==> src/rtl/imm_gen_pkg.sv <==
// Shared types for the decode-path immediate generator: format codes,
// opcode constants and the buffered result entry.
package imm_gen_pkg;

  localparam int unsigned ENT_W = 64;

  typedef enum logic [2:0] {
    FMT_I = 3'd0,
    FMT_U = 3'd1,
    FMT_S = 3'd2,
    FMT_R = 3'd3,
    FMT_B = 3'd4,
    FMT_J = 3'd5
  } fmt_e;

  localparam logic [6:0] OP_LOAD   = 7'b0000011;
  localparam logic [6:0] OP_IMM    = 7'b0010011;
  localparam logic [6:0] OP_IMM_32 = 7'b0011011;
  localparam logic [6:0] OP_JALR   = 7'b1100111;
  localparam logic [6:0] OP_FENCE  = 7'b0001111;
  localparam logic [6:0] OP_SYSTEM = 7'b1110011;
  localparam logic [6:0] OP_LUI    = 7'b0110111;
  localparam logic [6:0] OP_AUIPC  = 7'b0010111;
  localparam logic [6:0] OP_STORE  = 7'b0100011;
  localparam logic [6:0] OP_OP     = 7'b0110011;
  localparam logic [6:0] OP_32     = 7'b0111011;
  localparam logic [6:0] OP_BRANCH = 7'b1100011;
  localparam logic [6:0] OP_JAL    = 7'b1101111;

  // Fields are held at the widest XLEN; narrower builds use the low bits.
  typedef struct packed {
    logic [31:0]      instr;
    logic [ENT_W-1:0] pc;
    fmt_e             fmt;
    logic [ENT_W-1:0] imm;
    logic [ENT_W-1:0] target;
    logic             illegal;
  } entry_t;

endpackage

==> src/rtl/imm_gen_if.sv <==
// Upstream/downstream handshake bundle for imm_gen_stage.
interface imm_gen_if #(
  parameter int unsigned XLEN = 64
);
  import imm_gen_pkg::*;

  logic            in_valid;
  logic            in_ready;
  logic [31:0]     in_instr;
  logic [XLEN-1:0] in_pc;

  logic            out_valid;
  logic            out_ready;
  logic [31:0]     out_instr;
  logic [XLEN-1:0] out_pc;
  fmt_e            out_fmt;
  logic [XLEN-1:0] out_imm;
  logic [XLEN-1:0] out_target;
  logic            out_illegal;

  modport master (
    output in_valid, in_instr, in_pc, out_ready,
    input  in_ready, out_valid, out_instr, out_pc, out_fmt, out_imm,
           out_target, out_illegal
  );

  modport slave (
    input  in_valid, in_instr, in_pc, out_ready,
    output in_ready, out_valid, out_instr, out_pc, out_fmt, out_imm,
           out_target, out_illegal
  );

endinterface

==> src/rtl/imm_decode.sv <==
// Combinational format classification, immediate extraction and PC-relative
// target for one instruction.
module imm_decode
  import imm_gen_pkg::*;
#(
  parameter int unsigned XLEN = 64
) (
  input  logic [31:0]     instr,
  input  logic [XLEN-1:0] pc,
  output entry_t          ent
);

  logic [6:0]      op;
  logic [XLEN-1:0] imm_i, imm_s, imm_b, imm_j, imm_u;
  logic [XLEN-1:0] imm;
  logic [XLEN-1:0] target;
  fmt_e            fmt;
  logic            illegal;

  assign op = instr[6:0];

  assign imm_i = XLEN'($signed(instr[31:20]));
  assign imm_s = XLEN'($signed({instr[31:25], instr[11:7]}));
  assign imm_b = XLEN'($signed({instr[31], instr[7], instr[30:25], instr[11:8], 1'b0}));
  assign imm_j = XLEN'($signed({instr[31], instr[19:12], instr[20], instr[30:21], 1'b0}));
  assign imm_u = XLEN'($signed({instr[31:12], 12'b0}));

  always_comb begin
    fmt     = FMT_R;
    illegal = 1'b0;
    case (op)
      OP_LOAD, OP_IMM, OP_IMM_32, OP_JALR, OP_FENCE, OP_SYSTEM: fmt = FMT_I;
      OP_LUI, OP_AUIPC:                                         fmt = FMT_U;
      OP_STORE:                                                 fmt = FMT_S;
      OP_OP, OP_32:                                             fmt = FMT_R;
      OP_BRANCH:                                                fmt = FMT_B;
      OP_JAL:                                                   fmt = FMT_J;
      default:                                                  illegal = 1'b1;
    endcase
    if (instr[1:0] != 2'b11) illegal = 1'b1;
    // W-form opcodes only exist on RV64.
    if (XLEN == 32 && (op == OP_IMM_32 || op == OP_32)) illegal = 1'b1;
    if (illegal) fmt = FMT_R;
  end

  always_comb begin
    imm = '0;
    case (fmt)
      FMT_I:   imm = imm_i;
      FMT_S:   imm = imm_s;
      FMT_B:   imm = imm_b;
      FMT_J:   imm = imm_j;
      FMT_U:   imm = imm_u;
      default: imm = '0;
    endcase
  end

  assign target = pc + imm;

  always_comb begin
    ent         = '0;
    ent.instr   = instr;
    ent.pc      = ENT_W'(pc);
    ent.fmt     = fmt;
    ent.imm     = ENT_W'(imm);
    ent.target  = ENT_W'(target);
    ent.illegal = illegal;
  end

endmodule

==> src/rtl/imm_gen_stage.sv <==
// Immediate-generation pipeline stage: decode on the input side, results held
// in a two-entry (main + skid) buffer so in_ready is purely registered.
module imm_gen_stage
  import imm_gen_pkg::*;
#(
  parameter int unsigned XLEN = 64
) (
  input  logic    clk,
  input  logic    rst_n,
  input  logic    flush,
  imm_gen_if.slave bus
);

  typedef enum logic [1:0] {
    ST_EMPTY = 2'd0,
    ST_ONE   = 2'd1,
    ST_FULL  = 2'd2
  } state_e;

  state_e state, state_nxt;
  entry_t dec;
  entry_t main_q, skid_q;
  logic   accept, fire;
  logic   load_main, load_skid, move_skid;

  imm_decode #(.XLEN(XLEN)) u_decode (
    .instr (bus.in_instr),
    .pc    (bus.in_pc),
    .ent   (dec)
  );

  assign bus.out_valid = (state != ST_EMPTY);
  assign bus.in_ready  = (state != ST_FULL);
  assign accept        = bus.in_valid && bus.in_ready;
  assign fire          = bus.out_valid && bus.out_ready;

  always_ff @(posedge clk or negedge rst_n) begin
    if (!rst_n) state <= ST_EMPTY;
    else        state <= state_nxt;
  end

  always_comb begin
    state_nxt = state;
    load_main = 1'b0;
    load_skid = 1'b0;
    move_skid = 1'b0;
    case (state)
      ST_EMPTY: begin
        if (accept) begin
          state_nxt = ST_ONE;
          load_main = 1'b1;
        end
      end
      ST_ONE: begin
        if (accept && fire) begin
          load_main = 1'b1;
        end else if (accept) begin
          state_nxt = ST_FULL;
          load_skid = 1'b1;
        end else if (fire) begin
          state_nxt = ST_EMPTY;
        end
      end
      ST_FULL: begin
        if (fire) begin
          state_nxt = ST_ONE;
          move_skid = 1'b1;
        end
      end
      default: state_nxt = ST_EMPTY;
    endcase
    // Flush discards everything, including a beat accepted this cycle.
    if (flush) begin
      state_nxt = ST_EMPTY;
      load_main = 1'b0;
      load_skid = 1'b0;
      move_skid = 1'b0;
    end
  end

  always_ff @(posedge clk or negedge rst_n) begin
    if (!rst_n) begin
      main_q <= '0;
      skid_q <= '0;
    end else begin
      if (load_main)      main_q <= dec;
      else if (move_skid) main_q <= skid_q;
      if (load_skid)      skid_q <= dec;
    end
  end

  assign bus.out_instr   = main_q.instr;
  assign bus.out_pc      = main_q.pc[XLEN-1:0];
  assign bus.out_fmt     = main_q.fmt;
  assign bus.out_imm     = main_q.imm[XLEN-1:0];
  assign bus.out_target  = main_q.target[XLEN-1:0];
  assign bus.out_illegal = main_q.illegal;

endmodule

==> src/flat_wrapper.sv <==
// flat-port wrapper written by rule: the top's interface ports become plain ports
module imm_gen_stage_flat import imm_gen_pkg::*;
#(
  parameter int unsigned XLEN = 64
)
  (clk, rst_n, flush, bus_in_valid, bus_in_instr, bus_in_pc, bus_out_ready, bus_in_ready, bus_out_valid, bus_out_instr, bus_out_pc, bus_out_fmt, bus_out_imm, bus_out_target, bus_out_illegal);
  imm_gen_if #(.XLEN(XLEN)) bus_i ();
  input  logic clk;
  input  logic rst_n;
  input  logic flush;
  input wire logic [$bits(bus_i.in_valid)-1:0] bus_in_valid;
  input wire logic [$bits(bus_i.in_instr)-1:0] bus_in_instr;
  input wire logic [$bits(bus_i.in_pc)-1:0] bus_in_pc;
  input wire logic [$bits(bus_i.out_ready)-1:0] bus_out_ready;
  output wire logic [$bits(bus_i.in_ready)-1:0] bus_in_ready;
  output wire logic [$bits(bus_i.out_valid)-1:0] bus_out_valid;
  output wire logic [$bits(bus_i.out_instr)-1:0] bus_out_instr;
  output wire logic [$bits(bus_i.out_pc)-1:0] bus_out_pc;
  output wire logic [$bits(bus_i.out_fmt)-1:0] bus_out_fmt;
  output wire logic [$bits(bus_i.out_imm)-1:0] bus_out_imm;
  output wire logic [$bits(bus_i.out_target)-1:0] bus_out_target;
  output wire logic [$bits(bus_i.out_illegal)-1:0] bus_out_illegal;
  assign bus_i.in_valid = bus_in_valid;
  assign bus_i.in_instr = bus_in_instr;
  assign bus_i.in_pc = bus_in_pc;
  assign bus_i.out_ready = bus_out_ready;
  assign bus_in_ready = bus_i.in_ready;
  assign bus_out_valid = bus_i.out_valid;
  assign bus_out_instr = bus_i.out_instr;
  assign bus_out_pc = bus_i.out_pc;
  assign bus_out_fmt = bus_i.out_fmt;
  assign bus_out_imm = bus_i.out_imm;
  assign bus_out_target = bus_i.out_target;
  assign bus_out_illegal = bus_i.out_illegal;
  imm_gen_stage #(.XLEN(XLEN)) u_core (.clk(clk), .rst_n(rst_n), .flush(flush), .bus(bus_i));
endmodule
==> config.mk <==
export PLATFORM = ihp-sg13g2
export DESIGN_NAME = imm_gen_stage_flat
export DESIGN_NICKNAME = d
export VERILOG_FILES = /design/src/rtl/imm_gen_pkg.sv /design/src/rtl/imm_gen_if.sv /design/src/rtl/imm_decode.sv /design/src/rtl/imm_gen_stage.sv /design/src/flat_wrapper.sv
export SDC_FILE = /design/constraint.sdc
export NUM_CORES = 1
export LEC_CHECK = 0
export BUFFER_PORTS_ARGS = -buffer_cell sg13g2_buf_2
export CAP_MARGIN = 20
export CORE_MARGIN = 22
export CORE_UTILIZATION = 60
export CTS_CLUSTER_DIAMETER = 40
export DETAILED_ROUTE_END_ITERATION = 10
export GPL_TIMING_DRIVEN = 0
export PLACE_DENSITY = 0.92
export SLEW_MARGIN = 15
export SYNTH_ARGS = -nofsm -noshare
export SYNTH_HDL_FRONTEND = slang
export SYNTH_HIERARCHICAL = 1
export SYNTH_SLANG_ARGS = --single-unit
==> constraint.sdc <==
create_clock -name clk -period 4.2 [get_ports clk]
set_input_delay 0.84 -clock clk [delete_from_list [all_inputs] [get_ports clk]]
set_output_delay 0.84 -clock clk [all_outputs]
set_load 0.005 [all_outputs]
## Word level (Yosys, flattened, before mapping)

Index checks and enable logic that the tools add are counted.

| word-level totals | value |
|---|---|
| memories | 0 |
| register bits after elaboration | 458 |
| ROM bits | 0 |
| bits in latches | 0 |
| RAM bits | 0 |
| logic and storage cells | 74 |
| output and inout bits | 230 |
| input bits | 101 |

| operators by class | value |
|---|---|
| divide/modulo/power cells | 0 |
| add/sub/neg operators | 1 |
| reduce and logical (&&, ||, !) cells | 11 |
| bitwise logic cells | 0 |
| multipliers | 0 |
| $lt $le $gt $ge | 0 |
| multiplexer cells | 24 |
| shifts and indexed selects | 0 |
| eq/ne operators | 25 |

Operators by type and width:

| operator | number |
|---|---|
| $mux 228 | 2 |
| $pmux 64 s5 | 1 |
| $add 64x64->64 | 1 |
| $eq 7x6->1 const B | 4 |
| $eq 7x7->1 const B | 4 |
| $eq 7x5->1 const B | 3 |
| $pmux 3 s5 | 1 |
| $reduce_or 13->1 | 1 |
| $mux 2 | 6 |
| $mux 1 | 11 |
| $eq 7x2->1 const B | 1 |
| $eq 7x4->1 const B | 1 |
| $eq 3x3->1 const B | 2 |
| $ne 3x2->1 const B | 2 |
| $pmux 2 s3 | 1 |
| $reduce_or 6->1 | 1 |
| $ne 2x2->1 const B | 2 |
| $ne 4x2->1 const B | 1 |
| $reduce_and 4->1 | 1 |
| $reduce_bool 2->1 | 2 |
| $eq 3x1->1 const B | 1 |
| $eq 3x2->1 const B | 1 |
| $logic_and 1x1->1 | 3 |
| $logic_not 3->1 | 1 |
| other kinds (7) | 7 |

## Depth between registers and ports, before layout

Gate-level depths: netlist of the first run.

| logic depth | value |
|---|---|
| word-level depth | 9 |
| depth in mapped cells | 23 |
| depth with buffers taken out | 17 |

## Modules after synthesis

Netlist of the first run, hierarchy kept.

Modules (own cells, without submodules):

| module | seq. area each (sq um) | instances | cells each | area an instance (sq um) |
|---|---|---|---|---|
| imm_gen_stage | 22436.9 | 1 | 1487 | 34445.1 |
| imm_decode | 0.0 | 1 | 1248 | 11935.5 |

## Worst setup path before layout of the first run

No wires, ideal clock.

| timing path | value |
|---|---|
| path type | in2reg |
| from | input bus_in_instr[6] |
| to | register u_core.main_q (netlist bit u_core/bus.out_target[63]) |
| setup time | 0.122 ns |
| required time | 4.078 ns |
| buffers on the path | 5 |
| stages on the path | 20 |
| data arrival time | 3.102 ns |
| path slack | 0.976 ns |
| cells stage by stage | buf_8 or2_1 buf_4 nor3_1 buf_4 a221oi_1 buf_4 o21ai_1 xor2_1 nand2_2 or4_1 nor2_1 a221oi_1 buf_2 a221oi_1 a21o_1 mux2_1 a21o_1 a22oi_1 o21ai_1 |

RTL lines:

| what | line | source |
|---|---|---|
| start: declaration | flat_wrapper.sv:12 | `input wire logic [$bits(bus_i.in_instr)-1:0] bus_in_instr;` |
| end signal: assignment | imm_gen_stage.sv:87 | `else if (move_skid) main_q <= skid_q;` |
| end: declaration | imm_gen_stage.sv:22 | `entry_t main_q, skid_q;` |

==> metrics.yaml, run 1 <==
status: "finished, violations left"
violations: "fanout limit"
cp-start-kind: "input pin"
place_congestion: 0.570
boundaryPins: 331
clock_sinks: 458
rsz0062_at_grt: "yes"
drv_fanout: 1
die_area_um2: 104000
path_clk_slew_ns: 0.02
clk_path_buf_depth: 3
finalHoldViolCount: 0
track_usage_pct: 15.4
tightest_slew_ns: 0.847
grt_max_degree: 17
r2r_setup_slack_ns: 1.39
grt-ovfl-total: 0
synth.top_cells.by_area: "dfrbpq_1 (48%), mux2_1 (9.7%), o21ai_1 (6.4%)"
synthCells: 2735
yosysUniqueCellTypes: 38
viasPerCell: 7.26
dp_hpwl_mm: 97.8
fin_skew_ns: 0.00971
diodes: 0
wl_per_cell_um: 37.0
setup_viol: 0
nFillCells: 3028
port_buffers: 275
ant_nets: 0
regArea_um2: 22400
grt_pass1_vias: 23600
yosysSeqAreaShare_pct: 48.4
die_w_um: 322
critPathMaxFanout: 8
grt_pass1_wl_mm: 184
synth_ff_type: "dfrbpq_1"
cts_tree: "built"
yosysWarningCount: 5
drtIter0Drc: 2558
synth-seq-cells: 458
worstPathArrival_ns: 4.31
fin_ws_ns: 0.0827
crit_type: "in2reg"
layout-drive-gt1-share_pct: 16.5
max_freq_mhz: 243
endpoint_kind: "flop"
clock-root-buffer: "buf_16"
yosysTopAreaCellShare_pct: 48.4
power_density_nw_per_um2: 253
rows: 73
vias: 24800
maxCapViolCount: 0
yosysTopAreaCell: "dfrbpq_1"
clkLatencyLatePin_ns: 0.33
dr.pass1.iters: 5
start_util_pct: 60.5
core_area_um2: 76700
fin_setup_tns_ns: 0
timing.final.crit_share_pct: 98.0
drv_slew: 0
drt_wl_total_mm: 126
fin_crit_ns: 4.12
htreeDepth: 4
placed_cell_area_um2: 50600
min_path_type: "reg2reg"
pre_cts_ws_ns: -0.294
slew_headroom_pct: 66.2
cellLeakagePower_uw: 1.81
max-vdd-ir-drop_v: 0.00732
cts_made_buffers: 96
areaGrowthSynthToFinish_pct: 20.7
antenna_found_initial: 0
multi_input_area_um2: 18500
post-route-drc-count: 0
die-height_um: 322
cp.required_ns: 4.40
stdcell_area_um2: 56000
postSynthAreaPerCell_um2: 17.0
synth_nets: 2836
taps: 0
fin_nets: 3465
synth_area_um2: 46400
[stage by stage]
step,hold WS [ns],util [%],power (uW),std cells
3_5_place_dp,0.290,66.0,8700,3253
2_1_floorplan,0.284,-,7980,2735
4_1_cts,0.299,72.8,14100,3403
5_1_grt,0.314,73.0,14500,3416
6_report,0.297,73.0,14200,3416
3_3_place_gp,0.286,63.7,8640,3010
[cell usage after synthesis (31+ instances only)]
master / n
a21o_1: 32
or2_1: 31
nand3_1: 55
mux2_1: 247
buf_8: 34
buf_2: 54
and2_1: 37
buf_1: 228
dfrbpq_1: 458
o21ai_1: 328
nand2_1: 95
nor2_1: 75
xnor2_1: 74
a21oi_1: 86
inv_1: 298
nor4_1: 31
a22oi_1: 263
nor3_1: 46
[logic make-up after synthesis]
kind of cell / after synthesis / synth area share (%)
simple gates: 535 / 10.9
mux: 247 / 9.66
compound gates: 740 / 16.1
xor+xnor: 101 / 3.16
flops: 458 / 48.4
buf+inv: 654 / 11.8
[placed cells by master, fill, tap and decap left out, types with 2 or more instances in the layout]
cell,instances
a221oi_1,29
or3_1,10
or2_1,31
nor4_1,29
buf_2,334
buf_4,29
buf_8,43
xor2_1,27
a21oi_2,2
inv_4,11
nor4_2,4
nand3b_1,19
a21o_1,32
and2_1,37
nand2b_1,26
inv_2,13
inv_1,311
nor2b_1,21
o21ai_1,328
buf_16,115
a22oi_1,263
nand2_1,95
nor2_2,4
nor3_2,3
xnor2_1,74
nor2_1,75
nand3_1,55
and3_2,3
mux2_1,247
or4_1,8
buf_1,479
and3_1,21
a21oi_1,86
dfrbpq_1,458
nor3_1,46
and4_1,16
nand4_1,29
[registers in the layout, summed over array words and instances, names as in the netlist]
signal	count
u_core/skid_q	228
u_core/bus.out_imm	64
u_core/bus.out_pc	64
u_core/bus.out_target	64
u_core/bus.out_instr	32
u_core/bus.out_fmt	3
u_core/state	2
u_core/bus.out_illegal	1
[worst max-delay path, cell delays in order]
cell      delay [ns]
buf_2           0.11
buf_4           0.12
buf_1           0.16
nor2_2          0.12
mux2_1          0.14
buf_2           0.12
a221oi_1        0.25
buf_1           0.19
inv_1           0.11
a221oi_1        0.22
and3_1          0.17
a221oi_1        0.07
buf_2           0.12
buf_1           0.09
or4_1           0.22
a221oi_1        0.22
buf_4           0.18
o21ai_1         0.11
nor4_2          0.23
a22oi_1         0.15
xnor2_1         0.16
a22oi_1         0.12
o21ai_1         0.07
[final cells by class]
class / count / area share, %
clock inverter: 37 / 0.509
clock buffer: 113 / 8.80
timing repair buffer: 531 / 7.79
sequential: 458 / 40.1
buffer: 356 / 6.91
multi-input combinational: 1623 / 33.0
inverter: 298 / 2.90
[path summary, 6_finish.rpt]
| kind | start | endpoint | cells after the start |
|---|---|---|---|
| min in group asynchronous | rst_n | u_core/skid_q[46] | 3 |
| min reg2reg | u_core/bus.out_imm[57] | u_core/bus.out_imm[57] | 2 |
| min | u_core/bus.out_imm[57] | u_core/bus.out_imm[57] | 2 |
| max | bus_in_instr[3] | u_core/bus.out_target[53] | 23 |
| max in group asynchronous | rst_n | u_core/skid_q[210] | 7 |
| max reg2reg | u_core/state[1] | u_core/bus.out_target[59] | 11 |
[where the power goes]
group	internal (uW)	switching, uW	total, uW
registers	6950	299	7250
clock network	3790	1630	5430
logic	714	775	1490
total	11500	2710	14200
[repair_timing]
item,4_1_cts,5_1_grt
resized for setup,0,5
endpoints found under the setup margin,0,33
hold buffers,0,0
setup buffers,0,13
endpoints found under the hold margin,0,0
[per-layer routing]
| metal | track usage [%] | vias to the layer above | wire [um] |
|---|---|---|---|
| Metal5 | 0 | - | 589 |
| Metal4 | 2.93 | 94 | 14900 |
| Metal3 | 22.3 | 1912 | 51500 |
| Metal2 | 38.3 | 11700 | 59400 |
| Metal1 | - | 11100 | - |
No activity file was read; power rests on OpenSTA's default activity.
==> run 2, diff against run 1 <==
- clock period: 4.2 -> 3.8 ns (I/O delays scaled with it)
==> run 2 against run 1 <==
Against the previous run: the flow still finishes with violations (fanout limit); via count about the same; first-iteration DRC count is 3.0% higher; combinational power is 11% higher; clock skew fell by 0.00071 ns; largest cell class unchanged; largest power group unchanged.
==> metrics.yaml, run 2 (synthesis results as in run 1) <==
status: "finished, violations left"
violations: "fanout limit"
comb_power_share_pct: 10.6
total_power_uw: 15700
placedCellCount: 3253
r2r_setup_slack_ns: 1.00
tightest_slew_ns: 0.852
areaGrowthSynthToFinish_pct: 21.4
die_area_um2: 104000
critPathMaxFanout: 8
top_layer_used: "Metal5"
port_buffers: 275
largest-register: "u_core/skid_q"
grt_pass1_vias: 23600
antenna_found_initial: 0
clock-root-buffer: "buf_16"
dp_hpwl_mm: 97.8
internal_power_uw: 12700
slew_headroom_pct: 66.0
min_path_type: "reg2reg"
drv_slew: 0
wl_metal4_mm: 15.7
endpoint_kind: "flop"
place_congestion: 0.570
core_area_um2: 76700
max-vdd-ir-drop_v: 0.00771
maxCapViolCount: 0
cp-start-kind: "input pin"
die-height_um: 322
rows: 73
setup_viol: 0
fin_skew_ns: 0.00900
p_switching_uw: 3000
drtIter0Drc: 2636
ant_nets: 0
grt_pass1_wl_mm: 184
slowest_stage: "a21o_1"
cellLeakagePower_uw: 1.80
start_util_pct: 60.5
final_common_cell: "buf_1"
holdBufCountCts: 0
htreeDepth: 4
viasPerCell: 7.21
cts_made_buffers: 96
final_cell_mix: "buf_1 (491), dfrbpq_1 (458), buf_2 (340), o21ai_1 (328), inv_1 (310)"
fin_nets: 3490
clkPwrFrac_pct: 38.3
rsz0062_at_grt: "yes"
diodes: 0
crit_type: "in2reg"
dr.pass1.iters: 5
whs_ns: 0.297
power_density_nw_per_um2: 278
finalNonFillerCells: 3441
taps: 0
largest_reg_flops: 228
drv_fanout: 1
grt_max_degree: 17
boundaryPins: 331
post-route-drc-count: 0
clkLatencyLatePin_ns: 0.33
path_cells: "buf_8, buf_8, buf_1, buf_2, buf_2, mux2_1, nor2b_1, o21ai_1, a21o_1, buf_1, buf_2, buf_1, buf_2, buf_1, buf_2, nand2b_1, o21ai_1, nand3b_1, o21ai_1, nand3_1, mux2_1, xor2_1, a22oi_1, o21ai_1"
fin_crit_ns: 3.75
clock_sinks: 458
switching_share_pct: 19.1
track_usage_pct: 15.4
routed-wl-metal3_mm: 51.4
fin_setup_tns_ns: 0
max_freq_mhz: 266
power.share.sequential_pct: 51.1
cts_tree: "built"
max_stage_delay_ns: 0.20
wl_per_cell_um: 37.0
finalHoldViolCount: 0
drt_wl_total_mm: 127
grt-ovfl-total: 0
worstPathArrival_ns: 3.94
cp.required_ns: 3.99
die_w_um: 322
clk_path_buf_depth: 3
timing.final.crit_share_pct: 98.8
vias: 24800
layout-drive-gt1-share_pct: 17.1
wl_metal2_mm: 59.4
crit_top_cell: "buf_2"
path_clk_slew_ns: 0.02
[run 2: changes by cell type in the layout (fill, tap and decap cells not counted), moves of 2 or more]
| cell | before | now |
|---|---|---|
| buf_1 | 479 | 491 |
| buf_2 | 334 | 340 |
| buf_4 | 29 | 36 |
| nand2b_1 | 26 | 23 |
| nand2b_2 | 1 | 4 |
| nor2_1 | 75 | 72 |
| nor2_2 | 4 | 7 |
| nor4_1 | 29 | 27 |
| nor4_2 | 4 | 6 |
[run 2: through the flow]
step / util (%) / area [um2] / setup WS [ns]
2_1_floorplan: - / 46400 / 0.656
3_3_place_gp: 63.7 / 48900 / -2.46
3_5_place_dp: 66.0 / 50600 / -0.614
4_1_cts: 73.0 / 55900 / 0.00527
5_1_grt: 73.4 / 56300 / -0.0440
6_report: 73.4 / 56300 / 0.0468
[run 2: worst max-delay path, delay by kind of cell]
family | cells | cell delay [ns]
compound gates | 6 | 0.86
xor+xnor | 1 | 0.14
buf+inv | 11 | 1.43
mux | 2 | 0.31
simple gates | 4 | 0.44
[run 2: power groups by stage]
stage / clock network (uW) / registers, uW / logic, uW
6_report: 6000 / 8010 / 1660
5_1_grt: 6170 / 8060 / 1790
4_1_cts: 5980 / 8000 / 1630
3_5_place_dp: 0 / 8030 / 1590
3_3_place_gp: 0 / 8100 / 1460
2_1_floorplan: 0 / 7940 / 880
[run 2: layer usage]
layer	track usage (%)	vias up
Metal1	-	11100
Metal2	38.1	11600
Metal3	22.3	1970
Metal4	3.11	93
Metal5	0	-
[run 2: layout make-up]
class	count	area [um2]
repair buffers	558	4610
inverters	298	1620
multi-input cells	1623	18600
fillers	3002	20400
clock inverters	37	285
plain buffers	354	3860
clock buffers	113	4930
flip-flops and latches	458	22400
[run 2: what timing repair did]
item | in CTS | in global routing
gates resized for setup | 7 | 29
endpoints found under the setup margin | 37 | 46
setup buffers | 8 | 32
pin swaps | 4 | 27
[run 2: worst paths after layout]
kind / start / endpoint / cells after the start
worst max-delay path: bus_in_instr[2] / u_core/bus.out_target[62] / 24
worst min-delay path: u_core/bus.out_imm[57] / u_core/bus.out_imm[57] / 2
worst max register to register: u_core/state[1] / u_core/bus.out_target[59] / 11
worst min register to register: u_core/bus.out_imm[57] / u_core/bus.out_imm[57] / 2
max in group asynchronous: rst_n / u_core/skid_q[210] / 7
min in group asynchronous: rst_n / u_core/skid_q[46] / 3
